$ cat src/rtl/noc_router_pkg.sv
`default_nettype none
// ---------------------------------------------------------------------------
// noc_router_pkg : shared router types, defaults and small helpers
// Rev 1.0
// ---------------------------------------------------------------------------
package noc_router_pkg;

  localparam int DEFAULT_VC            = 4;
  localparam int DEFAULT_REQUEST_WIDTH = 3;

  typedef enum logic [1:0] {
    ST_IDLE   = 2'd0,
    ST_DECODE = 2'd1,
    ST_DRAIN  = 2'd2
  } sched_state_e;

  // Index width that stays legal for a single-entry arbiter.
  function automatic int idx_width(input int n);
    return (n > 1) ? $clog2(n) : 1;
  endfunction

endpackage
`default_nettype wire

$ cat src/rtl/route_compute_scheduler_if.sv
`default_nettype none
// ---------------------------------------------------------------------------
// route_compute_scheduler_if : VC-side and decoder-side signals of the scheduler
// Rev 1.0
// ---------------------------------------------------------------------------
interface route_compute_scheduler_if #(
  parameter int VC            = 4,
  parameter int DATA_WIDTH    = 8,
  parameter int PhitPerFlit   = 2,
  parameter int REQUEST_WIDTH = 3
) ();
  localparam int FW = PhitPerFlit * DATA_WIDTH;

  logic [VC-1:0]               vc_head_valid;
  logic [VC*FW-1:0]            vc_head_flit;
  logic [VC-1:0]               vc_route_release;
  logic [VC-1:0]               vc_route_valid;
  logic [VC*REQUEST_WIDTH-1:0] vc_route;
  logic                        decodeHeadFlit;
  logic [FW-1:0]               HeadFlit;
  logic [REQUEST_WIDTH-1:0]    RequestMessage;
  logic                        headFlitDecoded;
  logic                        busy;

  // master: the scheduler itself; slave: VC buffers plus the shared decoder
  modport master (
    input  vc_head_valid, vc_head_flit, vc_route_release, RequestMessage, headFlitDecoded,
    output vc_route_valid, vc_route, decodeHeadFlit, HeadFlit, busy
  );

  modport slave (
    output vc_head_valid, vc_head_flit, vc_route_release, RequestMessage, headFlitDecoded,
    input  vc_route_valid, vc_route, decodeHeadFlit, HeadFlit, busy
  );
endinterface
`default_nettype wire

$ cat src/rtl/rr_arbiter.sv
`default_nettype none
// ---------------------------------------------------------------------------
// rr_arbiter : combinational round-robin pick, search starts after last grant
// Rev 1.0
// ---------------------------------------------------------------------------
module rr_arbiter
  import noc_router_pkg::*;
#(
  parameter int VC = DEFAULT_VC,
  parameter int IW = idx_width(VC)
) (
  input  logic [VC-1:0] req_i,
  input  logic [IW-1:0] last_grant_i,
  output logic [VC-1:0] grant_o,
  output logic [IW-1:0] grant_idx_o,
  output logic          valid_o
);

  int          cand;
  logic [IW-1:0] cand_idx;

  always_comb begin
    grant_o     = '0;
    grant_idx_o = last_grant_i;
    valid_o     = 1'b0;
    cand        = 0;
    cand_idx    = '0;
    for (int k = 1; k <= VC; k++) begin
      cand = int'(last_grant_i) + k;
      if (cand >= VC) cand = cand - VC;
      cand_idx = IW'(cand);
      if (!valid_o && req_i[cand_idx]) begin
        valid_o           = 1'b1;
        grant_o[cand_idx] = 1'b1;
        grant_idx_o       = cand_idx;
      end
    end
  end

endmodule
`default_nettype wire

$ cat src/rtl/route_compute_scheduler.sv
`default_nettype none
// ---------------------------------------------------------------------------
// route_compute_scheduler : shares one head-flit decoder among VCs, round-robin
// Rev 1.0
// ---------------------------------------------------------------------------
module route_compute_scheduler
  import noc_router_pkg::*;
#(
  parameter int VC            = DEFAULT_VC,
  parameter int DATA_WIDTH    = 8,
  parameter int PhitPerFlit   = 2,
  parameter int REQUEST_WIDTH = DEFAULT_REQUEST_WIDTH
) (
  input  logic                      clk,
  input  logic                      rst,
  route_compute_scheduler_if.master bus
);

  localparam int FW = PhitPerFlit * DATA_WIDTH;
  localparam int IW = idx_width(VC);

  sched_state_e                state_q, state_d;
  logic [FW-1:0]               head_flit_q, head_flit_d;
  logic [IW-1:0]               grant_idx_q, grant_idx_d;
  logic [IW-1:0]               last_grant_q, last_grant_d;
  logic [VC-1:0]               route_valid_q, route_valid_d;
  logic [VC*REQUEST_WIDTH-1:0] route_q, route_d;

  logic [VC-1:0] eligible;
  logic [VC-1:0] arb_grant;
  logic [IW-1:0] arb_idx;
  logic          arb_valid;

  // A routed VC stays out of arbitration until its tail releases the route.
  assign eligible = bus.vc_head_valid & ~route_valid_q;

  rr_arbiter #(
    .VC (VC),
    .IW (IW)
  ) u_rr_arbiter (
    .req_i        (eligible),
    .last_grant_i (last_grant_q),
    .grant_o      (arb_grant),
    .grant_idx_o  (arb_idx),
    .valid_o      (arb_valid)
  );

  always_comb begin
    state_d       = state_q;
    head_flit_d   = head_flit_q;
    grant_idx_d   = grant_idx_q;
    last_grant_d  = last_grant_q;
    route_valid_d = route_valid_q & ~bus.vc_route_release;
    route_d       = route_q;

    unique case (state_q)
      ST_IDLE: begin
        if (arb_valid) begin
          state_d      = ST_DECODE;
          grant_idx_d  = arb_idx;
          last_grant_d = arb_idx;
          head_flit_d  = '0;
          for (int i = 0; i < VC; i++) begin
            if (arb_grant[i]) head_flit_d = bus.vc_head_flit[i*FW +: FW];
          end
        end
      end
      ST_DECODE: begin
        if (bus.headFlitDecoded) begin
          state_d = ST_DRAIN;
          for (int i = 0; i < VC; i++) begin
            if (grant_idx_q == IW'(i)) begin
              route_valid_d[i]                          = 1'b1;
              route_d[i*REQUEST_WIDTH +: REQUEST_WIDTH] = bus.RequestMessage;
            end
          end
        end
      end
      // Wait for the decoder to drop its done flag so one result is never reused.
      ST_DRAIN: begin
        if (!bus.headFlitDecoded) state_d = ST_IDLE;
      end
      default: state_d = ST_IDLE;
    endcase
  end

  always_ff @(posedge clk or posedge rst) begin
    if (rst) begin
      state_q       <= ST_IDLE;
      head_flit_q   <= '0;
      grant_idx_q   <= '0;
      last_grant_q  <= IW'(VC - 1);
      route_valid_q <= '0;
      route_q       <= '0;
    end else begin
      state_q       <= state_d;
      head_flit_q   <= head_flit_d;
      grant_idx_q   <= grant_idx_d;
      last_grant_q  <= last_grant_d;
      route_valid_q <= route_valid_d;
      route_q       <= route_d;
    end
  end

  assign bus.decodeHeadFlit = (state_q == ST_DECODE);
  assign bus.busy           = (state_q != ST_IDLE);
  assign bus.HeadFlit       = head_flit_q;
  assign bus.vc_route_valid = route_valid_q;
  assign bus.vc_route       = route_q;

endmodule
`default_nettype wire

$ cat src/flat_wrapper.sv
// flat-port wrapper written by rule: the top's interface ports become plain ports
module route_compute_scheduler_flat import noc_router_pkg::*;
#(
  parameter int VC            = DEFAULT_VC,
  parameter int DATA_WIDTH    = 8,
  parameter int PhitPerFlit   = 2,
  parameter int REQUEST_WIDTH = DEFAULT_REQUEST_WIDTH
)
  (clk, rst, bus_vc_head_valid, bus_vc_head_flit, bus_vc_route_release, bus_RequestMessage, bus_headFlitDecoded, bus_vc_route_valid, bus_vc_route, bus_decodeHeadFlit, bus_HeadFlit, bus_busy);
  route_compute_scheduler_if #(.VC(VC), .DATA_WIDTH(DATA_WIDTH), .PhitPerFlit(PhitPerFlit), .REQUEST_WIDTH(REQUEST_WIDTH)) bus_i ();
  input  logic clk;
  input  logic rst;
  input wire logic [$bits(bus_i.vc_head_valid)-1:0] bus_vc_head_valid;
  input wire logic [$bits(bus_i.vc_head_flit)-1:0] bus_vc_head_flit;
  input wire logic [$bits(bus_i.vc_route_release)-1:0] bus_vc_route_release;
  input wire logic [$bits(bus_i.RequestMessage)-1:0] bus_RequestMessage;
  input wire logic [$bits(bus_i.headFlitDecoded)-1:0] bus_headFlitDecoded;
  output wire logic [$bits(bus_i.vc_route_valid)-1:0] bus_vc_route_valid;
  output wire logic [$bits(bus_i.vc_route)-1:0] bus_vc_route;
  output wire logic [$bits(bus_i.decodeHeadFlit)-1:0] bus_decodeHeadFlit;
  output wire logic [$bits(bus_i.HeadFlit)-1:0] bus_HeadFlit;
  output wire logic [$bits(bus_i.busy)-1:0] bus_busy;
  assign bus_i.vc_head_valid = bus_vc_head_valid;
  assign bus_i.vc_head_flit = bus_vc_head_flit;
  assign bus_i.vc_route_release = bus_vc_route_release;
  assign bus_i.RequestMessage = bus_RequestMessage;
  assign bus_i.headFlitDecoded = bus_headFlitDecoded;
  assign bus_vc_route_valid = bus_i.vc_route_valid;
  assign bus_vc_route = bus_i.vc_route;
  assign bus_decodeHeadFlit = bus_i.decodeHeadFlit;
  assign bus_HeadFlit = bus_i.HeadFlit;
  assign bus_busy = bus_i.busy;
  route_compute_scheduler #(.VC(VC), .DATA_WIDTH(DATA_WIDTH), .PhitPerFlit(PhitPerFlit), .REQUEST_WIDTH(REQUEST_WIDTH)) u_core (.clk(clk), .rst(rst), .bus(bus_i));
endmodule
$ cat config.mk
export PLATFORM = ihp-sg13g2
export DESIGN_NAME = route_compute_scheduler_flat
export DESIGN_NICKNAME = d
export VERILOG_FILES = /design/src/rtl/noc_router_pkg.sv /design/src/rtl/route_compute_scheduler_if.sv /design/src/rtl/rr_arbiter.sv /design/src/rtl/route_compute_scheduler.sv /design/src/flat_wrapper.sv
export SDC_FILE = /design/constraint.sdc
export NUM_CORES = 1
export LEC_CHECK = 0
export ABC_AREA = 1
export BUFFER_PORTS_ARGS = -buffer_cell sg13g2_buf_4
export CORE_ASPECT_RATIO = 1.5
export CORE_MARGIN = 20
export CORE_UTILIZATION = 50
export CTS_CLUSTER_SIZE = 5
export DETAILED_ROUTE_END_ITERATION = 8
export GPL_ROUTABILITY_DRIVEN = 0
export PLACE_DENSITY = 0.85
export SETUP_SLACK_MARGIN = 0.3
export SLEW_MARGIN = 20
export SYNTH_ARGS = -nofsm -noshare
export SYNTH_HDL_FRONTEND = slang
export SYNTH_HIERARCHICAL = 1
export SYNTH_SLANG_ARGS = --single-unit
$ cat constraint.sdc
create_clock -name clk -period 1.8 [get_ports clk]
set_input_delay 0.18 -clock clk [delete_from_list [all_inputs] [get_ports clk]]
set_output_delay 0.18 -clock clk [all_outputs]
set_load 0.02 [all_outputs]
$ cat ihp-sg13g2_excerpts/config.mk
# From ihp-sg13g2/config.mk (excerpt)
# The design's config.mk overrides what is set with ?=.
export DONT_USE_CELLS += \
sg13g2_lgcp_1 \
sg13g2_sighold \
sg13g2_slgcp_1 \
sg13g2_dfrbp_2
export MIN_ROUTING_LAYER    ?= Metal2
export MAX_ROUTING_LAYER    ?= Metal5
$ cat ihp-sg13g2_excerpts/tech.lef
# From ihp-sg13g2/lef/sg13g2_tech.lef (excerpt)
LAYER Metal1
  TYPE ROUTING ;
  DIRECTION HORIZONTAL ;
  PITCH 0.42 ;
  WIDTH 0.16 ;
END Metal1
LAYER Metal2
  TYPE ROUTING ;
  DIRECTION VERTICAL ;
  PITCH 0.48 ;
  WIDTH 0.20 ;
END Metal2
LAYER Metal3
  TYPE ROUTING ;
  DIRECTION HORIZONTAL ;
  PITCH 0.42 ;
  WIDTH 0.20 ;
END Metal3
LAYER Metal4
  TYPE ROUTING ;
  DIRECTION VERTICAL ;
  PITCH 0.48 ;
  WIDTH 0.20 ;
END Metal4
LAYER Metal5
  TYPE ROUTING ;
  DIRECTION HORIZONTAL ;
  PITCH 0.42 ;
  WIDTH 0.20 ;
END Metal5
# From ihp-sg13g2/lef/sg13g2_stdcell.lef (excerpt)
SITE CoreSite
  CLASS CORE ;
  SIZE 0.48 BY 3.78 ;
END CoreSite
$ cat ihp-sg13g2_excerpts/setRC.tcl
# From ihp-sg13g2/setRC.tcl (excerpt)
# kohm/um and pF/um, for estimates until the routed wires are extracted.
set_layer_rc -layer Metal2 -resistance 2.53519E-03 -capacitance 1.69121E-04
set_layer_rc -layer Metal3 -resistance 1.54329E-03 -capacitance 1.82832E-04
set_layer_rc -layer Metal4 -resistance 6.31424E-04 -capacitance 1.66454E-04
set_layer_rc -layer Metal5 -resistance 6.84051E-04 -capacitance 8.57431E-05
set_wire_rc -signal -resistance 2.07259E-03 -capacitance 1.73072E-04
set_wire_rc -clock -resistance 2.48603E-03 -capacitance 1.44812E-04
$ cat ihp-sg13g2_excerpts/cells.lib
/* Parts of the Liberty data used for synthesis and timing (excerpt, values as in the source).
   Cells: for some kinds of gate, the type with the most instances after synthesis of run 1. Some
   cells of the worst setup path after layout of run 1 are included. Some of that path's arcs have
   their delay table, in full. Everything else is left out. */
/* ihp-sg13g2/lib/sg13g2_stdcell_typ_1p20V_25C.lib */
library (sg13g2_stdcell_typ_1p20V_25C) {
  delay_model : table_lookup;
  capacitive_load_unit (1,pf);
  leakage_power_unit : "1pW";
  time_unit : "1ns";
  voltage_unit : "1V";
  input_threshold_pct_fall : 50;
  input_threshold_pct_rise : 50;
  nom_temperature : 25;
  nom_voltage : 1.2;
  output_threshold_pct_fall : 50;
  output_threshold_pct_rise : 50;
  slew_lower_threshold_pct_fall : 20;
  slew_lower_threshold_pct_rise : 20;
  slew_upper_threshold_pct_fall : 80;
  slew_upper_threshold_pct_rise : 80;
  operating_conditions (sg13g2_stdcell_typ_1p20V_25C) {
    process : 1;
    temperature : 25;
    voltage : 1.2;
  }
  lu_table_template (TIMING_DELAY_7x7ds1) {
    variable_1 : input_net_transition;
    variable_2 : total_output_net_capacitance;
  }
  cell (sg13g2_buf_2) {
    area : 9.072;
    pin (X) {
      direction : "output";
      function : "A";
      timing () {
        related_pin : "A";
        timing_sense : positive_unate;
        timing_type : combinational;
        cell_fall (TIMING_DELAY_7x7ds1) {
          index_1 ("0.0186, 0.0966, 0.174, 0.3294, 0.6408, 1.263, 2.5074");
          index_2 ("0.001, 0.0468, 0.078, 0.1296, 0.216, 0.36, 0.6");
          values ( \
            "0.0610477, 0.122568, 0.157706, 0.215185, 0.311077, 0.470558, 0.736255", \
            "0.0973287, 0.160149, 0.195372, 0.252816, 0.348678, 0.508213, 0.773823", \
            "0.121182, 0.185907, 0.221283, 0.278717, 0.374545, 0.533945, 0.799671", \
            "0.154834, 0.224317, 0.259635, 0.317004, 0.4127, 0.572011, 0.837483", \
            "0.200369, 0.278554, 0.314848, 0.371552, 0.466412, 0.625818, 0.890958", \
            "0.25536, 0.348347, 0.386094, 0.442896, 0.537948, 0.696205, 0.961124", \
            "0.323575, 0.436744, 0.478766, 0.539276, 0.635419, 0.794093, 1.05872" \
          );
        }
      }
    }
    pin (A) {
      direction : "input";
      capacitance : 0.00261926;
    }
  }
  cell (sg13g2_dfrbpq_1) {
    area : 48.9888;
    cell_leakage_power : 510.516;
    pin (Q) {
      direction : "output";
      function : "IQ";
    }
    pin (CLK) {
      direction : "input";
      capacitance : 0.00276968;
    }
    pin (D) {
      direction : "input";
      capacitance : 0.00141962;
    }
    pin (RESET_B) {
      direction : "input";
      capacitance : 0.00508666;
    }
    ff (IQ,IQN) {
      clear : "RESET_B'";
      clocked_on : "CLK";
      next_state : "D";
    }
  }
  cell (sg13g2_dfrbpq_2) {
    area : 50.8032;
    pin (Q) {
      direction : "output";
      function : "IQ";
      timing () {
        related_pin : "CLK";
        timing_sense : non_unate;
        timing_type : rising_edge;
        cell_rise (TIMING_DELAY_7x7ds1) {
          index_1 ("0.0186, 0.0966, 0.174, 0.3294, 0.6408, 1.263, 2.5074");
          index_2 ("0.001, 0.0468, 0.078, 0.1296, 0.216, 0.36, 0.6");
          values ( \
            "0.167479, 0.239245, 0.282804, 0.354412, 0.474129, 0.673521, 1.006", \
            "0.205028, 0.276785, 0.320311, 0.392013, 0.511729, 0.711206, 1.04357", \
            "0.230715, 0.302456, 0.345941, 0.417511, 0.537241, 0.736556, 1.0695", \
            "0.269105, 0.340814, 0.384362, 0.455974, 0.575667, 0.774967, 1.10725", \
            "0.3243, 0.396061, 0.439583, 0.511148, 0.630938, 0.830225, 1.16242", \
            "0.400433, 0.47233, 0.515871, 0.587529, 0.707205, 0.906748, 1.23883", \
            "0.502744, 0.575123, 0.618683, 0.690349, 0.810033, 1.00941, 1.34157" \
          );
        }
      }
    }
    pin (CLK) {
      direction : "input";
      capacitance : 0.00277906;
    }
    pin (D) {
      direction : "input";
      capacitance : 0.00142328;
    }
    pin (RESET_B) {
      direction : "input";
      capacitance : 0.00513072;
    }
    ff (IQ,IQN) {
      clear : "RESET_B'";
      clocked_on : "CLK";
      next_state : "D";
    }
  }
  cell (sg13g2_inv_1) {
    area : 5.4432;
    cell_leakage_power : 63.0032;
    pin (Y) {
      direction : "output";
      function : "!(A)";
    }
    pin (A) {
      direction : "input";
      capacitance : 0.00286745;
    }
  }
  cell (sg13g2_nand2_1) {
    area : 7.2576;
    cell_leakage_power : 81.2456;
    pin (Y) {
      direction : "output";
      function : "!(A*B)";
      timing () {
        related_pin : "A";
        timing_sense : negative_unate;
        timing_type : combinational;
        cell_fall (TIMING_DELAY_7x7ds1) {
          index_1 ("0.0186, 0.0966, 0.174, 0.3294, 0.6408, 1.263, 2.5074");
          index_2 ("0.001, 0.0234, 0.039, 0.0648, 0.108, 0.18, 0.3");
          values ( \
            "0.0301493, 0.124142, 0.187883, 0.29313, 0.469409, 0.762919, 1.25192", \
            "0.0529312, 0.165599, 0.230177, 0.335584, 0.511926, 0.805905, 1.2946", \
            "0.0657727, 0.201198, 0.27019, 0.377409, 0.55381, 0.84744, 1.33675", \
            "0.083334, 0.257155, 0.338092, 0.455491, 0.636576, 0.930417, 1.41947", \
            "0.108238, 0.339725, 0.442995, 0.58445, 0.789091, 1.09727, 1.58804", \
            "0.142924, 0.458353, 0.594399, 0.778627, 1.03151, 1.38982, 1.91688", \
            "0.191579, 0.617376, 0.80621, 1.05328, 1.38733, 1.84044, 2.47157" \
          );
        }
      }
    }
    pin (A) {
      direction : "input";
      capacitance : 0.00288593;
    }
    pin (B) {
      direction : "input";
      capacitance : 0.00297812;
    }
  }
}
# Cells and area after synthesis of run 1, for the excerpt's cell types
# synth_cell_usage
lib_cell,count,total_area_um2
nand2_1,169,1226.5
inv_1,40,217.7
dfrbpq_1,38,1861.6
buf_2,4,36.3
types not in the excerpt (18),134,1302.7
total,385,4644.9

# Cell delays on the worst setup path of the routed design of run 1
# Extracted parasitics: loads include the wires, and delays are computed at the effective capacitance, not at the whole load.
# layout_launch
path_kind,flip-flop to flip-flop
launch_clk_at_ns,0.2252
# layout_arcs
lib_cell,pins,edges,wire_delay_in_ns,input_transition_ns,load_cap_pF,arc_delay_ns
dfrbpq_2,CLK -> Q,rise -> rise,0.0000,0.0414,0.0233,0.2133
inv_8,A -> Y,rise -> fall,0.0001,0.0590,0.0441,0.0403
buf_8,A -> X,fall -> fall,0.0004,0.0288,0.0367,0.0803
nand2_1,B -> Y,fall -> rise,0.0005,0.0286,0.0104,0.0574
nand2_2,A -> Y,rise -> fall,0.0002,0.0549,0.0160,0.0733
buf_1,A -> X,fall -> fall,0.0003,0.0626,0.0059,0.0833
mux2_1,A1 -> X,fall -> fall,0.0001,0.0287,0.0209,0.1673
nand3_1,B -> Y,fall -> rise,0.0004,0.0899,0.0054,0.0701
nand3_1,B -> Y,rise -> fall,0.0001,0.0513,0.0134,0.1410
buf_2,A -> X,fall -> fall,0.0002,0.1322,0.0307,0.1494
buf_8,A -> X,fall -> fall,0.0002,0.0610,0.0236,0.0912
nand2_1,A -> Y,fall -> rise,0.0004,0.0254,0.0055,0.0379
nand2_1,B -> Y,rise -> fall,0.0001,0.0348,0.0059,0.0612
nand2_1,A -> Y,fall -> rise,0.0001,0.0484,0.0049,0.0432
nand2_1,A -> Y,rise -> fall,0.0000,0.0412,0.0048,0.0534
nand2_1,A -> Y,fall -> rise,0.0000,0.0440,0.0034,0.0372
nand2_1,A -> Y,rise -> fall,0.0000,0.0339,0.0019,0.0387
# layout_path_end
arrival_time_ns,1.6671
required_ns,1.9137
path_slack_ns,0.2466

==> impl_results.md, run 1 <==
- Run status: completed
- Unrepaired setup endpoints after global routing: true
- Worst-skew pair later-pin latency: 0.23 ns
- First-pass GRT wire length: 18800 um
- Syn Nets: 463
- Chip Width: 119 um
- Sequential share of the synthesized area: 40.1%
- Worst slew margin: 91.1%
- Crit. Startpoint: u_core/last_grant_q[0]
- Arr. time, crit path: 1.67 ns
- Max-fanout violation count: 0
- Total grt overflow: 0
- Hold crit path type: in2reg
- Fin crit share: 86.3%
- Yosys cell types: 22
- Cells after Synth: 385
- Crit-path max FO: 8
- Largest net degree at the start of global routing: 9
- Final-layout fill cell count: 395
- Final min period: 1.55 ns
- Worst R2R End: u_core/bus.HeadFlit[13]
- WL Metal4: 661 um
- Synth warn: 5
- Number of global-route vias before repair: 2962
- Worst Hold Slack: 0.0954 ns
- Number of clock sinks: 38
- Num CTS Buffers: 9
- Fmax: 644 MHz
- Final Hold Viols: 0
- Startpoint Class: flip-flop
- Crit path capture: u_core/bus.HeadFlit[13]
- Metal2 WL: 6730 um
- # port buffers: 111
- TritonCTS clock tree: built
- Hold wc startpoint: bus_vc_route_release[3]
- Drt wl/cell: 22.4 um
- IO Count: 112
- Depth of the most critical reg-to-reg path: 16
- Die Y-Extent: 158 um
- Htree depth: 3
- Row count: 30
- Worst flop-to-flop path startpoint: u_core/last_grant_q[0]
- Max Slew Vio Count: 0
- Die area: 18800 um2
- Layout cell share with drive strength beyond 1: 35.3%
- Bufs on Longest Clock Path: 2
- Starting DRC count in detailed routing: 206
- Seq cells post-synth: 38
- WL Metal3: 4940 um
- # DRC: 0
- Post-Syn Area: 4640 um2
- Hold_buf cts: 0
- ANT nets after route: 0
- Initial Util: 52.4%
- Tapcell Cnt: 0
- DR vias: 3105
- Routed WL: 12300 um
- Max cap viols: 0
- Final net count: 628
- Initial antenna violation count: 0
- ANT cells: 0
- Critical Path Sink Type: flip-flop
- Post-DP HPWL: 9800 um
- Worst-path clk slew: 0.04 ns
- TritonRoute pass-1 iters: 4
- Worst Path Required: 1.91 ns
- GRT Total Usage: 9.05%
- Final setup violating endpoints: 0
- Syn avg cell area: 12.1 um2
- Worst Setup Path Type: reg2reg
- Flop2flop setup slack: 0.25 ns
- CTS root buffer: buf_4
- Vias per cell: 5.65
- Setup Skew: 0.00189 ns
- Area grow syn2layout: 48.6%
- Setup total negative slack: 0 ns
- Least-Margin Pin Slew: 0.224 ns
- Core area: 8870 um2
-- flip-flops by register name, indices dropped and copies added, names as in the netlist --
register / count
u_core/bus.HeadFlit: 16
u_core/bus.vc_route: 12
u_core/bus.vc_route_valid: 4
u_core/grant_idx_q: 2
u_core/last_grant_q: 2
u_core/state_q: 2
-- synthesized netlist by cell type, drive strengths merged --
cell / count / area share (%)
dfrbpq: 38 / 40
mux2: 1 / 0.39
and2: 1 / 0.20
nor2: 12 / 2.3
nor2b: 5 / 1.1
nand2: 176 / 28
inv: 44 / 5.5
a21oi: 35 / 6.8
nor3: 2 / 0.39
nand3: 30 / 5.9
nand2b: 3 / 0.59
xor2: 1 / 0.31
o21ai: 21 / 4.1
buf: 16 / 4.3
-- final cells by class --
class / instances / area [um2] / area share, %
Sequential cell: 38 / 1870 / 27.1
Clock buffer: 9 / 131 / 1.89
Clock inverter: 2 / 10.9 / 0.158
Timing Repair Buffer: 170 / 2170 / 31.5
Multi-Input combinational cell: 287 / 2440 / 35.3
Inverter: 44 / 281 / 4.08
-- cell usage in the layout (no fill, tap or decap) --
| cell | instances |
|---|---|
| nand2_1 | 146 |
| inv_2 | 3 |
| nor3_1 | 2 |
| o21ai_1 | 21 |
| inv_8 | 2 |
| a21oi_1 | 35 |
| xor2_1 | 1 |
| nand2_2 | 30 |
| and2_1 | 1 |
| dfrbpq_2 | 3 |
| buf_8 | 6 |
| nor2_1 | 3 |
| buf_1 | 39 |
| inv_4 | 2 |
| buf_4 | 122 |
| nand2b_1 | 3 |
| mux2_1 | 1 |
| buf_2 | 12 |
| nor2b_2 | 5 |
| inv_1 | 39 |
| nand3_1 | 30 |
| dfrbpq_1 | 35 |
| nor2_2 | 9 |
-- cell families (layout without fill, tap and decap cells) --
| kind of cell | after synthesis | in the layout | synth area share, % |
|---|---|---|---|
| DFF | 38 | 38 | 40.1 |
| and+or+nand+nor | 229 | 229 | 38.5 |
| AOI/OAI and AO/OA | 56 | 56 | 10.9 |
| buffers and inverters | 60 | 225 | 9.80 |
| muxes | 1 | 1 | 0.391 |
| xor gates and xnor gates | 1 | 1 | 0.313 |
-- critical path, cell delays in order (launching register included) --
cell      delay, ns
dfrbpq_2       0.21
inv_8          0.04
buf_8          0.08
nand2_1        0.06
nand2_2        0.07
buf_1          0.08
mux2_1         0.17
nand3_1        0.07
nand3_1        0.14
buf_2          0.15
buf_8          0.09
nand2_1        0.04
nand2_1        0.06
nand2_1        0.04
nand2_1        0.05
nand2_1        0.04
nand2_1        0.04
-- metal layers --
metal | global-route usage [%] | vias up | share of wire, %
Metal1 | - | 1559 | -
Metal4 | 0.130 | 2 | 5.4
Metal5 | 0 | - | 0.024
Metal2 | 25.2 | 1387 | 55
Metal3 | 12.7 | 157 | 40
-- through the flow --
step	instances	utilization (%)	worst slack (ns)	cell area (um2)
after global placement	514	71.3	0.100	6330
after floorplan	385	-	0.312	4650
after global routing	550	77.8	0.110	6900
after detailed placement	514	71.3	0.0252	6330
final	550	77.8	0.247	6900
after CTS	541	75.9	0.295	6740
-- how the worst min path moves through the flow --
stage | slack (ns) | cells after the start | end
finish | 0.1 | 2 | u_core/bus.vc_route_valid[3]
global route | 0.09 | 2 | u_core/bus.vc_route_valid[2]
CTS | 0.09 | 2 | u_core/bus.vc_route_valid[3]
detailed placement | 0.28 | 2 | u_core/bus.vc_route[4]
global placement | 0.28 | 2 | u_core/bus.vc_route[6]
floorplan | 0.25 | 1 | u_core/bus.vc_route_valid[0]
-- what timing repair did --
action / 4_1_cts / 5_1_grt
setup endpoints to repair: 18 / 20
gates resized for setup: 40 / 23
pin swaps: 11 / 20
setup buffers: 16 / 9
Power of run 1 is left out: the tool's default activity adds up to more than one toggle a clock period on the data nets, which glitch-free logic cannot reach.
==> run 2: changes to the inputs <==
ABC_AREA = unset   (was 1)
CORE_UTILIZATION = 49   (was 50)
PLACE_DENSITY = 0.86   (was 0.85)
==> impl_results.md, run 2 <==
- Static leakage: 157 nW
- Setup total negative slack: 0 ns (unchanged)
- Worst Setup Path Type: reg2reg
- Tapcell Cnt: 0 (unchanged)
- Setup Skew: 0.00427 ns (+0.00238 ns)
- Crit. Startpoint: u_core/bus.vc_route_valid[1]
- Number of global-route vias before repair: 2416 (-18%)
- Critical Path Sink Type: flip-flop
- Row count: 28 (-6.7%)
- Sequential share of the synthesized area: 46.7% (+6.6 points)
- Final WS setup: 0.426 ns (+0.179 ns)
- Critical path cell sequence: nor2b_2, nor2b_2, nand2b_1, o21ai_1, buf_2, buf_1, buf_1, a21oi_1, o21ai_1, a221oi_1, a21oi_1
- # port buffers: 111 (unchanged)
- Top cells by area, synth: dfrbpq_1 (47%), a21oi_1 (11%), mux2_1 (6.4%), a221oi_1 (6.2%), inv_1 (5.6%)
- IO Count: 112 (unchanged)
- Vias per cell: 5.66 (+0.29%)
- Flop2flop setup slack: 0.43 ns (+0.18 ns)
- Syn Nets: 344 (-26%)
- Post-Place Setup Slack: 0.120 ns (+0.0949 ns)
- Largest area contributor in the netlist: dfrbpq_1
- Synth warn: 5 (unchanged)
- Yosys cell types: 24 (+9.1%)
- Initial antenna violation count: 0 (unchanged)
- Commonest non-fill, non-tap cells in the layout: buf_4 (122), a21oi_1 (48), buf_1 (42), inv_1 (40), dfrbpq_1 (38)
- Peak supply drop: 6.05 mV
- TritonRoute pass-1 iters: 4 (unchanged)
- Die Y-Extent: 151 um (-4.8%)
- Max FFs per register: 16 (unchanged)
- CTS root buffer: buf_4
- Syn avg cell area: 15.0 um2 (+24%)
- Total grt overflow: 0 (unchanged)
- Unrepaired setup endpoints after global routing: false
- Run status: completed
- CP Buf/Inv Count: 3 (-2)
- Final-layout fill cell count: 346 (-12%)
- Post-DP HPWL: 8760 um (-11%)
- Final setup violating endpoints: 0 (unchanged)
- Commonest cells post-synth: a21oi_1 (50), inv_1 (41), dfrbpq_1 (38)
- Crit path capture: u_core/bus.HeadFlit[3]
- Worst R2R End: u_core/bus.HeadFlit[3]
- Max-fanout violation count: 0 (unchanged)
- Die area: 17100 um2 (-8.8%)
- Most common cell in the synthesized netlist: a21oi_1
- Htree depth: 3 (unchanged)
- Depth of the most critical reg-to-reg path: 11 (-5)
- Power Dens Cells: 704 nW/um2
- Area grow syn2layout: 51.1%
- Fmax: 728 MHz (+13%)
- ANT cells: 0 (unchanged)
- Largest net degree at the start of global routing: 9 (unchanged)
- Fin crit share: 76.3% (-10 points)
- Main flop type after synthesis: dfrbpq_1
- Max cap viols: 0 (unchanged)
- Routed WL: 10500 um (-15%)
- Final min period: 1.37 ns (-0.179 ns)
- Initial Util: 51.3% (-1.0 points)
- Drt wl/cell: 25.1 um (+12%)
- Startpoint Class: flip-flop
- Layout cell share with drive strength beyond 1: 35.0% (-0.27 points)
- Cells after Synth: 266 (-31%)
- Critical path's top delay family: buffers and inverters
- Arr. time, crit path: 1.48 ns (-0.19 ns)
- Hold crit path type: in2reg
- ANT nets after route: 0 (unchanged)
- Chip Width: 114 um (-4.2%)
- Num CTS Buffers: 9 (unchanged)
- Worst flop-to-flop path startpoint: u_core/bus.vc_route_valid[1]
- Slowest Stage Delay on Critical Path: 0.20 ns (about the same)
- # DRC: 0 (unchanged)
- Core area: 7770 um2 (-12%)
- GRT Total Usage: 8.66% (-0.39 points)
- First-pass GRT wire length: 15700 um (-17%)
- Stages on the worst setup path: 11 (-5)
- Max Slew Vio Count: 0 (unchanged)
- Worst Path Required: 1.91 ns (about the same)
- TritonCTS clock tree: built
- Post-Syn Area: 3990 um2 (-14%)
- Worst-path clk slew: 0.04 ns (about the same)
- Post-synth top area share: 46.7% (+6.6 points)
- Bufs on Longest Clock Path: 2 (unchanged)
- Commonest non-fill, non-tap cell in the layout: buf_4
- Crit-path max FO: 6 (-2)
- Final net count: 498 (-21%)
- DR vias: 2378 (-23%)
- Final Hold Viols: 0 (unchanged)
- Least-Margin Pin Slew: 0.217 ns (-0.00666 ns)
- Slowest CP cell: dfrbpq_1
- Worst-skew pair later-pin latency: 0.23 ns (about the same)
- Starting DRC count in detailed routing: 204 (-0.97%)
- Seq cells post-synth: 38 (unchanged)
- Number of clock sinks: 38 (unchanged)
- Worst slew margin: 91.3% (+0.27 points)
==> run 2: changes by cell type after synthesis, sizes merged, moves of 7 or more <==
cell and change:
nand2 -156, a21oi +15, nand2b +7, a221oi +17, nand3 -28, mux2 +13
==> run 2: cell type report <==
type	count	area, um2	area share [%]
sequential	38	1860	30.9
multi-input combinational	170	1810	30.0
clock buffer	9	131	2.17
clock inverter	2	10.9	0.181
timing repair buffer	160	1990	33.0
inverter	41	229	3.79
==> run 2: tightest hold or removal path: stages <==
cell	delay [ns]
buf_4	0.06
inv_1	0.03
a21oi_1	0.03
==> run 2: how the worst min path moves through the flow <==
| stage | slack, ns | endpoint | start | depth (start not counted) |
|---|---|---|---|---|
| final | 0.11 | u_core/state_q[1] | bus_headFlitDecoded | 3 |
| after global routing | 0.09 | u_core/state_q[1] | bus_headFlitDecoded | 3 |
| after CTS | 0.10 | u_core/state_q[1] | bus_headFlitDecoded | 3 |
| after detailed placement | 0.28 | u_core/bus.HeadFlit[10] | u_core/bus.HeadFlit[10] | 2 |
| after global placement | 0.28 | u_core/bus.HeadFlit[11] | u_core/bus.HeadFlit[11] | 2 |
| after floorplan | 0.26 | u_core/state_q[1] | bus_headFlitDecoded | 2 |
==> run 2: logic make-up (layout without fill, tap and decap cells) <==
| logic type | after synthesis | after routing | share of synthesized area, % |
|---|---|---|---|
| multiplexers | 14 | 14 | 6.37 |
| AO/OA/AOI/OAI | 96 | 96 | 24.6 |
| flip-flops | 38 | 38 | 46.7 |
| AND/OR/NAND/NOR | 60 | 60 | 13.4 |
| buffers and inverters | 58 | 212 | 9.05 |
==> run 2: stage by stage <==
stage / power, mW / hold WS (ns) / std cells / utilization [%] / cell area [um2]
3_3_place_gp: 3.72 / 0.279 / 394 / 73.5 / 5710
5_1_grt: 4.51 / 0.0891 / 420 / 77.6 / 6030
3_5_place_dp: 3.79 / 0.284 / 394 / 73.5 / 5710
6_report: 4.24 / 0.109 / 420 / 77.6 / 6030
4_1_cts: 4.18 / 0.104 / 407 / 75.7 / 5880
2_1_floorplan: 2.96 / 0.259 / 266 / - / 3990
==> run 2: where the power goes <==
group / switching, mW / total [mW] / internal [mW]
sequential: 0.157 / 1.87 / 1.72
clock: 0.180 / 0.366 / 0.186
combinational: 1.06 / 2.00 / 0.947
==> run 2: what timing repair did <==
| action | 4_1_cts | 5_1_grt |
|---|---|---|
| pin swaps | 1 | 1 |
| setup buffers | 2 | 13 |
| hold buffers | 0 | 0 |
| gates resized for setup | 3 | 16 |
| cloned | 0 | 0 |
| endpoints found under the setup margin | 11 | 16 |
==> run 2: routing by layer <==
layer / track usage (%) / routed length (um) / vias up
Metal1: - / - / 1247
Metal3: 13.1 / 4520 / 66
Metal2: 22.7 / 5670 / 1065
Metal5: 0 / 0 / -
Metal4: 0 / 361 / 0
No activity file was read; power rests on OpenSTA's default activity.
==> run 3: changes to the inputs <==
clock period = 1.3 ns   (was 1.8 ns; I/O delays follow)
==> impl_results.md, run 3 (synthesized netlist as in run 2, its figures left out) <==
- Commonest non-fill, non-tap cells in the layout: buf_4 (120), buf_1 (53), inv_1 (40), a21oi_1 (34), dfrbpq_1 (33)
- CTS root buffer: buf_4
- Crit-path max FO: 5 (-1)
- Startpoint Class: flip-flop
- Drt wl/cell: 26.1 um (+3.8%)
- TritonRoute pass-1 iters: 4 (unchanged)
- # port buffers: 111 (unchanged)
- Fmax: 775 MHz (+6.5%)
- Tapcell Cnt: 0 (unchanged)
- Initial Util: 51.3% (unchanged)
- Worst Path Required: 1.40 ns (-0.51 ns)
- DR vias: 2578 (+8.4%)
- Final setup violating endpoints: 0 (unchanged)
- ANT nets after route: 0 (unchanged)
- Htree depth: 3 (unchanged)
- Number of global-route vias before repair: 2415 (-0.041%)
- Final Hold Viols: 0 (unchanged)
- Arr. time, crit path: 1.39 ns (-0.09 ns)
- Final min period: 1.29 ns (-0.0844 ns)
- Final-layout fill cell count: 307 (-11%)
- Fin crit share: 99.2% (+23 points)
- Vias per cell: 5.81 (+2.6%)
- Post-DP HPWL: 9120 um (+4.2%)
- Layout cell share with drive strength beyond 1: 41.0% (+6.0 points)
- Setup Skew: 0.00373 ns (-0.000536 ns)
- Die area: 17100 um2 (unchanged)
- Design area: 6470 um2 (+7.3%)
- Number of clock sinks: 38 (unchanged)
- Final net count: 517 (+3.8%)
- TritonCTS clock tree: built
- Hold crit path type: in2reg
- Worst-path clk slew: 0.04 ns (about the same)
- Max Slew Vio Count: 0 (unchanged)
- Total Power: 6.38 mW (+50%)
- Worst Setup Path Type: reg2reg
- Bufs on Longest Clock Path: 2 (unchanged)
- Placed inst area: 5890 um2 (+3.1%)
- Die Y-Extent: 151 um (unchanged)
- Peak supply drop: 9.08 mV (+50%)
- Commonest non-fill, non-tap cell in the layout: buf_4
- Area grow syn2layout: 62.2%
- Routed WL: 11600 um (+9.7%)
- Initial antenna violation count: 0 (unchanged)
- Max cap viols: 0 (unchanged)
- GRT Total Usage: 8.93% (+0.26 points)
- ANT cells: 0 (unchanged)
- # DRC: 0 (unchanged)
- Worst Hold Slack: 0.0618 ns (-0.0467 ns)
- Worst-skew pair later-pin latency: 0.22 ns (about the same)
- Unrepaired setup endpoints after global routing: true
- Power Dens Cells: 986 nW/um2 (+40%)
- Starting DRC count in detailed routing: 226 (+11%)
- Largest net degree at the start of global routing: 9 (unchanged)
- Row count: 28 (unchanged)
- Setup total negative slack: 0 ns (unchanged)
- IO Count: 112 (unchanged)
- Least-Margin Pin Slew: 0.222 ns (+0.00502 ns)
- Static leakage: 143 nW (-9.1%)
- Num CTS Buffers: 9 (unchanged)
- Worst slew margin: 91.1% (-0.20 points)
- Core area: 7770 um2 (unchanged)
- Max FFs per register: 16 (unchanged)
- Total grt overflow: 0 (unchanged)
- First-pass GRT wire length: 16200 um (+3.3%)
- Chip Width: 114 um (unchanged)
- Max-fanout violation count: 0 (unchanged)
- Critical Path Sink Type: flip-flop
- Run status: completed
-- run 3: changes by cell type in the layout (fill, tap and decap cells not counted), moves of 3 or more --
cell,before,now
a21oi_1,48,34
a21oi_2,2,16
buf_1,42,53
buf_8,0,8
buf_2,5,11
dfrbpq_1,38,33
dfrbpq_2,0,5
nand2_1,19,16
nand2_2,1,4
-- run 3: path summary, 6_finish.rpt --
path | startpoint | to | slack (ns) | depth (start not counted)
hold reg to reg | u_core/bus.HeadFlit[5] | u_core/bus.HeadFlit[5] | 0.29 | 2
setup reg to reg | u_core/bus.vc_route_valid[3] | u_core/bus.HeadFlit[12] | 0.01 | 11
hold / removal | bus_headFlitDecoded | u_core/state_q[1] | 0.06 | 3
max in group asynchronous | rst | u_core/bus.vc_route[3] | 0.70 | 4
min in group asynchronous | rst | u_core/bus.vc_route[8] | 0.24 | 2
setup / recovery | u_core/bus.vc_route_valid[3] | u_core/bus.HeadFlit[12] | 0.01 | 11
-- run 3: area by class of cell --
cell class,count,area [um2],share of cell area (%)
Inverter,41,236,3.64
Multi-Input combinational cell,170,1890,29.3
Timing Repair Buffer,179,2290,35.4
Clock inverter,2,10.9,0.168
Sequential cell,38,1870,28.9
Clock buffer,14,167,2.58
-- run 3: power breakdown --
part	internal (mW)	switching, mW
sequential	2.39	0.228
clock	0.301	0.260
combinational	1.59	1.61
total	4.28	2.10
-- run 3: worst max-delay path, stage by stage (launching register included) --
cell,delay [ns]
dfrbpq_2,0.19
nor2b_2,0.06
buf_1,0.08
inv_1,0.07
a21oi_2,0.07
nor2_2,0.13
buf_2,0.13
buf_1,0.10
nand2_2,0.06
o21ai_1,0.12
a221oi_1,0.09
a21oi_1,0.07
-- run 3: routing by layer --
metal / up-vias / routed length (um) / track usage, %
Metal5: - / 0 / 0
Metal4: 0 / 692 / 0.199
Metal3: 117 / 4510 / 12.6
Metal2: 1166 / 6370 / 24.5
Metal1: 1295 / - / -
-- run 3: timing repair --
item | CTS | global route
endpoints found under the setup margin | 23 | 30
gates resized for setup | 26 | 16
hold buffers | 0 | 0
setup buffers | 10 | 16
pin swaps | 15 | 26
-- run 3: through the flow --
step / util, % / std cells / setup WS [ns]
after global placement: 75.8 / 402 / 0.0137
final: 83.3 / 444 / 0.0103
after floorplan: - / 266 / 0.120
after detailed placement: 75.8 / 402 / -0.0519
after global routing: 83.3 / 444 / -0.0963
after CTS: 80.6 / 428 / 0.0778
